--- src/rtl/lzrw_job_arbiter.sv ---
// Round-robin scheduler feeding one compressor_top: streams NBEATS beats per job, waits Done, then holds comp_reset CLEARCYC cycles.
// No backpressure on the beat stream; LZRW_WDOG_EN adds a Done watchdog that aborts the job via job_err.
module lzrw_job_arbiter #(
    parameter int NREQ       = 2,
    parameter int STRINGSIZE = 350,
    parameter int BEATBYTES  = 16,
    parameter int CLEARCYC   = 2,
    parameter int WDOG_CYC   = 1024
) (
    input  logic                          clock,
    input  logic                          reset,
    input  logic [NREQ-1:0]               req,
    input  logic [NREQ*8*BEATBYTES-1:0]   beat_data,
    output logic [NREQ-1:0]               gnt,
    output logic [NREQ-1:0]               beat_ack,
    output logic                          valid,
    output logic [8*BEATBYTES-1:0]        CurByte,
    input  logic                          Done,
    output logic                          comp_reset,
    output logic [NREQ-1:0]               job_done,
    output logic [NREQ-1:0]               job_err,
    output logic                          busy
);

    localparam int NBEATS = (STRINGSIZE + BEATBYTES - 1) / BEATBYTES;
    localparam int BW     = 8 * BEATBYTES;
    localparam int CW     = $clog2(NBEATS + 1);
    localparam int IW     = (NREQ > 1) ? $clog2(NREQ) : 1;
    localparam int KW     = $clog2(CLEARCYC + 1);

    if (NREQ < 2 || NREQ > 8) begin : g_bad_nreq
        $error("lzrw_job_arbiter: NREQ must be 2..8");
    end
    if (CLEARCYC < 1 || WDOG_CYC < 1) begin : g_bad_cyc
        $error("lzrw_job_arbiter: CLEARCYC and WDOG_CYC must be >= 1");
    end

    typedef enum logic [1:0] {IDLE, STREAM, WAIT, CLEAR} state_t;

    state_t          state_q, state_d;
    logic [IW-1:0]   owner_q, owner_d;
    logic [IW-1:0]   rr_q, rr_d;
    logic [CW-1:0]   beat_cnt_q, beat_cnt_d;
    logic [KW-1:0]   clr_cnt_q, clr_cnt_d;
    logic [NREQ-1:0] gnt_q, gnt_d;
    logic [BW-1:0]   curbyte_q, curbyte_d;
    logic [BW-1:0]   cur_beat;
    logic [NREQ-1:0] job_err_w;
    logic [IW-1:0]   pick;
    logic            pick_vld;
    logic [IW:0]     idx;

`ifdef LZRW_WDOG_EN
    localparam int WW = $clog2(WDOG_CYC + 1);
    logic [WW-1:0] wdog_q, wdog_d;
`endif

    // First requesting index at or above the rr pointer, wrapping at NREQ.
    always_comb begin
        pick     = '0;
        pick_vld = 1'b0;
        idx      = '0;
        for (int i = 0; i < NREQ; i++) begin
            idx = (IW+1)'(rr_q) + (IW+1)'(i);
            if (idx >= (IW+1)'(NREQ)) begin
                idx = idx - (IW+1)'(NREQ);
            end
            if (!pick_vld && req[idx[IW-1:0]]) begin
                pick     = idx[IW-1:0];
                pick_vld = 1'b1;
            end
        end
    end

    assign cur_beat = beat_data[owner_q*BW +: BW];

    always_ff @(posedge clock or posedge reset) begin
        if (reset) begin
            state_q    <= IDLE;
            owner_q    <= '0;
            rr_q       <= '0;
            beat_cnt_q <= '0;
            clr_cnt_q  <= '0;
            gnt_q      <= '0;
            curbyte_q  <= '0;
        end else begin
            state_q    <= state_d;
            owner_q    <= owner_d;
            rr_q       <= rr_d;
            beat_cnt_q <= beat_cnt_d;
            clr_cnt_q  <= clr_cnt_d;
            gnt_q      <= gnt_d;
            curbyte_q  <= curbyte_d;
        end
    end

`ifdef LZRW_WDOG_EN
    always_ff @(posedge clock or posedge reset) begin
        if (reset) begin
            wdog_q <= '0;
        end else begin
            wdog_q <= wdog_d;
        end
    end
`endif

    always_comb begin
        state_d    = state_q;
        owner_d    = owner_q;
        rr_d       = rr_q;
        beat_cnt_d = beat_cnt_q;
        clr_cnt_d  = clr_cnt_q;
        gnt_d      = gnt_q;
        curbyte_d  = curbyte_q;
        valid      = 1'b0;
        beat_ack   = '0;
        job_done   = '0;
        job_err_w  = '0;
        CurByte    = curbyte_q;
`ifdef LZRW_WDOG_EN
        wdog_d     = wdog_q;
`endif
        case (state_q)
            IDLE: begin
                if (pick_vld) begin
                    owner_d       = pick;
                    gnt_d         = '0;
                    gnt_d[pick]   = 1'b1;
                    beat_cnt_d    = '0;
                    state_d       = STREAM;
                end
            end
            STREAM: begin
                // CurByte is live from the owner's buffer; the register keeps it stable once streaming stops.
                valid      = 1'b1;
                CurByte    = cur_beat;
                curbyte_d  = cur_beat;
                beat_ack   = gnt_q;
                beat_cnt_d = beat_cnt_q + CW'(1);
                if (beat_cnt_q == CW'(NBEATS - 1)) begin
                    state_d = WAIT;
`ifdef LZRW_WDOG_EN
                    wdog_d  = '0;
`endif
                end
            end
            WAIT: begin
                if (Done) begin
                    job_done  = gnt_q;
                    clr_cnt_d = '0;
                    state_d   = CLEAR;
                end
`ifdef LZRW_WDOG_EN
                else if (wdog_q == WW'(WDOG_CYC - 1)) begin
                    job_err_w = gnt_q;
                    clr_cnt_d = '0;
                    state_d   = CLEAR;
                end else begin
                    wdog_d = wdog_q + WW'(1);
                end
`endif
            end
            CLEAR: begin
                if (clr_cnt_q == KW'(CLEARCYC - 1)) begin
                    state_d    = IDLE;
                    gnt_d      = '0;
                    beat_cnt_d = '0;
                    clr_cnt_d  = '0;
                    rr_d       = (owner_q == IW'(NREQ - 1)) ? '0 : owner_q + IW'(1);
                end else begin
                    clr_cnt_d = clr_cnt_q + KW'(1);
                end
            end
            default: state_d = IDLE;
        endcase
    end

`ifdef LZRW_WDOG_EN
    assign job_err = job_err_w;
`else
    assign job_err = '0;
`endif

    assign gnt        = gnt_q;
    assign busy       = (state_q != IDLE);
    assign comp_reset = reset | (state_q == CLEAR);

endmodule

--- config.mk ---
export PLATFORM = ihp-sg13g2
export DESIGN_NAME = lzrw_job_arbiter
export DESIGN_NICKNAME = d
export VERILOG_FILES = /design/src/rtl/lzrw_job_arbiter.sv
export SDC_FILE = /design/constraint.sdc
export NUM_CORES = 1
export LEC_CHECK = 0
export BUFFER_PORTS_ARGS = -buffer_cell sg13g2_buf_1
export CAP_MARGIN = 20
export CORE_MARGIN = 20
export CORE_UTILIZATION = 43
export DETAILED_ROUTE_END_ITERATION = 10
export PLACE_DENSITY = 0.79
export SLEW_MARGIN = 5
export SYNTH_ARGS = -nofsm -noshare
export SYNTH_HDL_FRONTEND = slang
export SYNTH_SLANG_ARGS = --single-unit
--- constraint.sdc ---
create_clock -name clock -period 6 [get_ports clock]
set_clock_uncertainty 0.2 [all_clocks]
set_input_delay 1.8 -clock clock [delete_from_list [all_inputs] [get_ports clock]]
set_output_delay 1.8 -clock clock [all_outputs]
set_load 0.03 [all_outputs]
Word-level counts from Yosys, hierarchy flattened. Cells that the tools add are included.

Word-level logic and storage cells: 75. Bits of input ports: 261. Output and inout bits: 139. Register bits: 141.

Reduce and logical (&&, ||, !) cells: 14. Add/sub/neg operators: 6. Equal/unequal tests: 9. Shifts and indexed selects: 1. Bitwise gates (word level): 1. Multiplexer cells: 31. Magnitude comparators: 6.

Operator list (number): $shiftx 256x9->128 (1); $mux 128 (1); $mux 2 (10); $pmux 5 s3 (1); $mux 1 (13); $mux 5 (2); $ne 2x2->1 const B (4); $pmux 2 s2 (2); $pmux 2 s4 (1); $lt 1x2->1 const B (3); $reduce_and 2->1 (3); $reduce_and 3->1 (2); $reduce_bool 2->1 (3); $add 5x1->5 const B (1); $eq 5x5->1 const B (1); $eq 2x1->1 const B (2); $eq 2x2->1 const B (2); $reduce_and 4->1 (1); $reduce_bool 3->1 (1); $add 1x1->2 const B (1); $add 2x1->2 const B (1); $ge 1x2->1 const B (1); $ge 2x2->1 const B (1); $logic_and 1x1->1 (2); 7 further kinds (8).

Logic depth before layout (Yosys ltp). Gate-level depths: netlist (run 1).

Word-level depth: 14. Depth in mapped cells: 7.

Least setup slack after synthesis (run 1). No wires, ideal clock.

Path kind: input port to output port. From: input port reset. To: output port comp_reset. Path slack: -0.559 ns. Stages: 2. Data required time: 4.000 ns. Data arrival time: 4.559 ns. Path through: inv_1 nand2_1.

Word-level cells in the longest chain between the ends: 1.

RTL lines: start: declaration (line 11) `input logic reset,`; $or 1x1->1 (line 186) `assign comp_reset = reset | (state_q == CLEAR);`; end: declaration (line 19) `output logic comp_reset,`.

Every way passes these cells.

Final worst setup path (run 1).
From: input port beat_data[72]. To: output port CurByte[72].

Word-level cells in the longest chain between the ends: 2.

RTL lines: start: declaration (line 13) `input logic [NREQ*8*BEATBYTES-1:0] beat_data,`; $shiftx 256x9->128 (line 75) `assign cur_beat = beat_data[owner_q*BW +: BW];`; $mux 128 (line 123) `case (state_q)`; end: declaration (line 17) `output logic [8*BEATBYTES-1:0] CurByte,`.

Every way passes these cells.

==> flow_metrics.tcl, run 1 <==
set metrics [dict create \
    violations "max-fanout violations" \
    min_period_ns 4.38 \
    clkLatencyLatePin_ns 0.36 \
    dr.pass1.iters 4 \
    ys_types 28 \
    worst-setup-path-type "input port to output port" \
    maxCapViolCount 0 \
    drcViolationCount 0 \
    grt-ovfl-total 0 \
    setup_viol 0 \
    drt_iter0_markers 271 \
    antenna_cells 0 \
    syn_area_per_cell_um2 16.3 \
    die_area_um2 44900 \
    clock-sinks 141 \
    wl_metal4_um 549 \
    cts_resized 0 \
    grt_pass1_vias 6854 \
    hold_path.class "flip-flop to flip-flop" \
    vias 6776 \
    cts_tree "built" \
    startpoint_type "input port" \
    cp.arrival_ns 2.38 \
    track_usage_pct 9.60 \
    wl_metal3_mm 14.8 \
    end_kind "output port" \
    n_tap_cell 0 \
    fin_crit_sh_pct 73.0 \
    cts_hold_buf 0 \
    worst-slew-pin-transition_ns 0.275 \
    vias_per_cell 5.28 \
    path_clk_slew_ns 0.03 \
    drv_slew 0 \
    area_growth_pct 35.2 \
    metal2Wirelength_mm 17.9 \
    gp_congestion 0.629 \
    syn-cell-area_um2 12700 \
    critPathRequiredTime_ns 4.00 \
    rows 44 \
    ys_ff_latch 141 \
    clockBufferDepth 3 \
    antenna_left 0 \
    grt_pass1_wl_mm 48.8 \
    wl_per_cell_um 25.9 \
    cts_htree_levels 5 \
    run_status "finished, violations left" \
    yosysWarnings 1 \
    hold_viol 0 \
    coreArea_um2 28500 \
    final_layout_size_suffix_gt1_share_pct 4.21 \
    root_buffer "buf_8" \
    finalWorstSetupSlack_ns 1.62 \
    crit_fanout 2 \
    whs_ns 0.0757 \
    rsz0062_at_grt "false" \
    die_y_um 212 \
    ys_seq_area_share_pct 54.4 \
    relSlewSlack_pct 89.0 \
    port_buffers 397 \
    hpwl_mm 28.0 \
    fin_tns_setup_ns 0 \
    initial_utilization_pct 44.6 \
    dp_worst_setup_slack_ns 1.64 \
    fillerInstances 1574 \
    highest_layer "Metal4" \
    cts_buffers 49 \
    die_w_um 212 \
    wl_mm 33.3 \
    fin_util_pct 60.2 \
    max_freq_ghz 0.228 \
    syn_inst 780 \
    nets 1534 \
    drv_fanout 1 \
    grt_max_degree 17 \
    num_io_pins 400 \
    cts_setup_buffers 0 \
    grt_antenna_before_repair 0 \
]
## final cells by class
class	instances	area (µm²)	area share, %
sequential	141	6910	40.2
inverter	6	34.5	0.201
clock inverter	13	70.8	0.412
multi-input combinational	568	4970	29.0
timing repair buffer	505	3670	21.3
clock buffer	49	1500	8.76
tie	2	14.5	0.0845
## state kept, by name, summed over array words and instances (netlist names)
register / count
clr_cnt_q: 2
gnt: 2
rr_q: 1
state_q: 2
beat_cnt_q: 5
curbyte_q: 128
owner_q: 1
## layout by cell type, fill, tap and decap left out, types with 4 or more instances in the layout
| cell type | Yosys | layout |
|---|---|---|
| inv_1 | 6 | 18 |
| a21oi_1 | 132 | 132 |
| buf_16 | 2 | 16 |
| nor2_1 | 7 | 7 |
| nor2b_1 | 128 | 128 |
| buf_1 | 9 | 505 |
| and2_1 | 4 | 4 |
| o21ai_1 | 134 | 134 |
| a21o_1 | 4 | 4 |
| nand2_1 | 136 | 136 |
| buf_8 | 4 | 33 |
| dfrbpq_1 | 141 | 141 |
| nand2b_1 | 5 | 5 |
## cell usage after synthesis
cell type / number / area [µm²]
nand2_1: 136 / 987
nand4_1: 1 / 10.9
inv_1: 6 / 32.7
a21oi_1: 132 / 1200
mux2_1: 3 / 54.4
o21ai_1: 134 / 1220
nor3_1: 1 / 9.07
buf_16: 2 / 90.7
tielo: 1 / 7.26
nand2b_2: 1 / 14.5
buf_2: 33 / 299
nor2_2: 1 / 10.9
buf_4: 16 / 232
and2_1: 4 / 36.3
buf_8: 4 / 94.3
nor2b_2: 1 / 12.7
nand2_2: 1 / 10.9
xor2_1: 2 / 29.0
nor2b_1: 128 / 1160
dfrbpq_1: 141 / 6910
nand2b_1: 5 / 45.4
a22oi_1: 2 / 21.7
nor2_1: 7 / 50.8
buf_1: 9 / 65.3
xnor2_1: 1 / 14.5
nor4_1: 1 / 10.9
a21o_1: 4 / 50.8
nand3_1: 3 / 27.2
## logic make-up after synthesis
kind of cell,count (synthesis),share of synthesized area [%]
AO/OA/AOI/OAI,272,19.6
buffers and inverters,70,6.41
other,1,0.0571
multiplexers,3,0.429
AND/OR/NAND/NOR,290,18.8
flip-flops,141,54.4
XOR/XNOR,3,0.343
## path summary, 6_finish.rpt
path	startpoint	endpoint	slack, ns	cells after the start
worst max-delay path	beat_data[72]	CurByte[72]	1.62	5
worst min-delay path	clr_cnt_q[1]	clr_cnt_q[1]	0.08	2
worst max register to register	state_q[1]	curbyte_q[80]	4.00	10
worst min register to register	clr_cnt_q[1]	clr_cnt_q[1]	0.08	2
max in group asynchronous	reset	curbyte_q[96]	2.86	7
min in group asynchronous	reset	curbyte_q[24]	1.72	3
## critical path, stage by stage
cell     delay, ns
buf_1         0.05
nor2b_1       0.11
a21oi_1       0.06
o21ai_1       0.15
buf_1         0.20
## per-stage QoR
stage               area (µm²)  std cells
global route             17200       1284
global placement         15600       1222
floorplan                12700        781
finish                   17200       1284
detailed placement       15600       1222
CTS                      17200       1284
## per-layer routing
metal   GRT usage, %  up-vias
Metal4         0.306        0
Metal1             -     3711
Metal2          23.9     2980
Metal5             0        -
Metal3          15.2       85
Power of run 1 is not shown: default switching activity piles up to over one toggle a cycle in this logic, so the estimate is an artifact.
==> run 2, diff against run 1 <==
Settings changed: CORE_UTILIZATION 43 to 47, PLACE_DENSITY 0.79 to 0.82.
Clock period 6 ns to 4.55 ns, I/O delays scaled along.
==> flow_metrics.tcl, run 2 (same netlist as run 1, synthesis figures left out) <==
set metrics [dict create \
    cts_tree "built" \
    highest_layer "Metal4" \
    end_kind "output port" \
    wl_per_cell_um 25.3 \
    top_regs "curbyte_q (128), beat_cnt_q (5)" \
    drv_slew 0 \
    wl_mm 32.5 \
    gp_congestion 0.630 \
    cts_buffers 49 \
    coreArea_um2 26100 \
    final_common_cell "buf_1" \
    clockBufferDepth 3 \
    root_buffer "buf_8" \
    hold_viol 0 \
    vias 6842 \
    antenna_cells 0 \
    grt_pass1_wl_mm 48.2 \
    die_y_um 204 \
    cp.arrival_ns 1.95 \
    clock-sinks 141 \
    cts_setup_buffers 0 \
    critPathRequiredTime_ns 2.98 \
    track_usage_pct 10.1 \
    multi_input_area_um2 4970 \
    num_io_pins 400 \
    metal2Wirelength_mm 17.4 \
    grt-ovfl-total 0 \
    grt_max_degree 17 \
    cts_resized 0 \
    crit_fanout 2 \
    dr.pass1.iters 5 \
    worst_path_max_delay_cell "buf_1" \
    drt_iter0_markers 284 \
    cts_htree_levels 5 \
    rsz0062_at_grt "false" \
    setup.worst_path.start "beat_data[66]" \
    startpoint_type "input port" \
    worst-slew-pin-transition_ns 0.269 \
    drv_fanout 1 \
    hold_path.class "flip-flop to flip-flop" \
    violations "max-fanout violations" \
    maxCapViolCount 0 \
    setup_viol 0 \
    hpwl_mm 27.3 \
    port_buffers 397 \
    vias_per_cell 5.32 \
    die_w_um 204 \
    n_tap_cell 0 \
    antenna_left 0 \
    clkLatencyLatePin_ns 0.36 \
    wl_metal3_mm 14.6 \
    cp_common_cell "buf_1" \
    run_status "finished, violations left" \
    fillerInstances 1319 \
    fin_tns_setup_ns 0 \
    critical_path.top_delay_family "buffers and inverters" \
    die_area_um2 41800 \
    min-delay-start "clr_cnt_q[1]" \
    rows 42 \
    layout_common_cells "buf_1, dfrbpq_1, nand2_1, o21ai_1, a21oi_1" \
    relSlewSlack_pct 89.3 \
    path_clk_slew_ns 0.02 \
    worst-setup-path-type "input port to output port" \
    final_layout_size_suffix_gt1_share_pct 4.20 \
    wl_metal4_um 474 \
    min_period_ns 3.51 \
    max_freq_ghz 0.285 \
    largest_register_ffs 128 \
    grt_pass1_vias 6936 \
    critPathMaxStageDelay_ns 0.20 \
    cts_hold_buf 0 \
    crit_buf_inv 2 \
    fin_crit_sh_pct 77.2 \
    layout.area.seq_um2 6910 \
    area_growth_pct 35.3 \
    initial_utilization_pct 48.7 \
    reg2reg_from "state_q[1]" \
    nets 1537 \
    cp_cell_sequence "buf_1, nor2b_1, a21oi_1, o21ai_1, buf_1" \
    drcViolationCount 0 \
    top_register "curbyte_q" \
    grt_antenna_before_repair 0 \
]
[run 2: per-layer routing]
metal / GRT usage (%) / vias to the layer above
Metal2: 25.1 / 3055
Metal5: 0 / -
Metal3: 16.2 / 68
Metal1: - / 3719
Metal4: 0 / 0
[run 2: worst paths after layout]
path	to	slack, ns	cells after the start
hold / removal	clr_cnt_q[1]	0.07	2
max in group asynchronous	curbyte_q[102]	2.14	6
min in group asynchronous	curbyte_q[29]	1.07	2
setup / recovery	CurByte[66]	1.04	5
hold reg to reg	clr_cnt_q[1]	0.07	2
setup reg to reg	curbyte_q[48]	2.84	8
[run 2: worst min-delay path, cell delays in order, from the launching register on]
cell	delay [ns]
dfrbpq_1	0.18
inv_1	0.03
a21oi_1	0.03
[run 2: cell type report]
cell class	instances	area share, %
inverters	6	0.201
tie cells	2	0.0844
clock inverters	13	0.412
repair buffers	508	21.4
multi-input cells	568	28.9
clock buffers	49	8.75
flip-flops and latches	141	40.2
[run 2: stage by stage]
stage	cells	hold WS [ns]	setup slack (ns)	util [%]	cell area [µm²]
2_1_floorplan	781	0.0548	0.0695	-	12700
3_3_place_gp	1225	0.0649	1.03	59.9	15600
3_5_place_dp	1225	0.0708	1.03	59.9	15600
4_1_cts	1287	0.0783	1.02	66.0	17200
5_1_grt	1287	0.0882	0.851	66.0	17200
6_report	1287	0.0746	1.04	66.0	17200
Power of run 2 is left out for the same reason.
==> run 3, diff against run 2 <==
Clock period 4.55 ns to 3.6 ns, I/O delays scaled along.
==> flow_metrics.tcl, run 3 (same netlist as run 1, synthesis figures left out) <==
set metrics [dict create \
    run_status "finished, violations left" \
    violations "max-fanout violations" \
    drcViolationCount 0 \
    grt_pass1_vias 6971 \
    largest_register_ffs 128 \
    wl_mm 33.2 \
    clkLatencyLatePin_ns 0.36 \
    cp_cell_sequence "nand2b_2, buf_4, buf_1, buf_1, buf_1, nand2_1, o21ai_1, buf_1" \
    final_cells 1293 \
    worst-setup-path-type "flip-flop to output port" \
    fin_tns_setup_ns 0 \
    critPathRequiredTime_ns 2.32 \
    startpoint_type "flip-flop" \
    fillerInstances 1316 \
    n_tap_cell 0 \
    rr_worst_depth 7 \
    antenna_left 0 \
    grt_max_degree 17 \
    vias_per_cell 5.34 \
    relSlewSlack_pct 88.3 \
    port_buffers 397 \
    top_register "curbyte_q" \
    final_layout_size_suffix_gt1_share_pct 4.33 \
    multi_input_area_um2 4970 \
    cts_setup_buffers 0 \
    rsz0062_at_grt "false" \
    min_period_ns 3.08 \
    final_common_cell "buf_1" \
    hold_viol 0 \
    cp_common_cell "buf_1" \
    root_buffer "buf_8" \
    grt-ovfl-total 0 \
    critPathMaxStageDelay_ns 0.23 \
    fin_crit_sh_pct 85.7 \
    area_growth_pct 35.9 \
    fin_util_pct 66.2 \
    cts_tree "built" \
    die_y_um 204 \
    initial_utilization_pct 48.7 \
    dp_worst_setup_slack_ns 0.654 \
    layout_common_cells "buf_1, dfrbpq_1, nand2_1, o21ai_1, a21oi_1" \
    hold_path.class "flip-flop to flip-flop" \
    critical_path.top_delay_family "buffers and inverters" \
    layout.area.seq_um2 6910 \
    vias 6905 \
    dr.pass1.iters 4 \
    drv_slew 0 \
    cts_hold_buf 0 \
    worst_path_max_delay_cell "dfrbpq_1" \
    hpwl_mm 28.0 \
    gp_congestion 0.630 \
    cp.arrival_ns 1.80 \
    max_freq_ghz 0.324 \
    clock-sinks 141 \
    drv_fanout 1 \
    crit_buf_inv 5 \
    worst-slew-pin-transition_ns 0.293 \
    dp_cells 1231 \
    nets 1543 \
    antenna_cells 0 \
    whs_path_depth 2 \
    grt_pass1_wl_mm 48.8 \
    track_usage_pct 10.2 \
    setup_viol 0 \
    grt_antenna_before_repair 0 \
    clockBufferDepth 3 \
    num_io_pins 400 \
    cts_resized 0 \
    die_w_um 204 \
    path_clk_slew_ns 0.03 \
    cp_num_cells 8 \
    cts_htree_levels 5 \
    rows 42 \
    cts_buffers 49 \
    die_area_um2 41800 \
    coreArea_um2 26100 \
    finalWorstSetupSlack_ns 0.515 \
    wl_per_cell_um 25.7 \
    drt_iter0_markers 261 \
    end_kind "output port" \
    maxCapViolCount 0 \
    crit_fanout 8 \
    top_regs "curbyte_q (128), beat_cnt_q (5)" \
]
run 3: path summary, 6_finish.rpt:
kind	from	end	slack (ns)
min reg2reg	clr_cnt_q[1]	clr_cnt_q[1]	0.07
min in group asynchronous	reset	curbyte_q[21]	0.98
max reg2reg	state_q[1]	curbyte_q[49]	2.00
min	clr_cnt_q[1]	clr_cnt_q[1]	0.07
max	state_q[1]	CurByte[49]	0.52
max in group asynchronous	reset	curbyte_q[58]	1.20
run 3: per-layer routing:
layer   vias up  wire (µm)  global-route usage, %
Metal5        -          0                      0
Metal4        0        376                      0
Metal3       69      15000                   16.5
Metal2     3092      17800                   25.5
Metal1     3744          -                      -
run 3: through the flow:
step           hold WS, ns  instance area (µm²)
4_1_cts             0.0732                17300
6_report            0.0729                17300
2_1_floorplan       0.0548                12700
3_3_place_gp        0.0655                15700
5_1_grt             0.0980                17300
3_5_place_dp        0.0663                15700
run 3: final cells by class:
type	count	share of cell area [%]
sequential	141	40.0
multi-input combinational	568	28.8
timing repair buffer	514	21.7
clock buffer	49	8.71
clock inverter	13	0.410
inverter	6	0.221
tie	2	0.0841
run 3: tightest hold or removal path, cell delays in order (launching register included):
cell and delay [ns]:
dfrbpq_1 0.18, inv_1 0.03, a21oi_1 0.03
Power of run 3 is left out for the same reason.
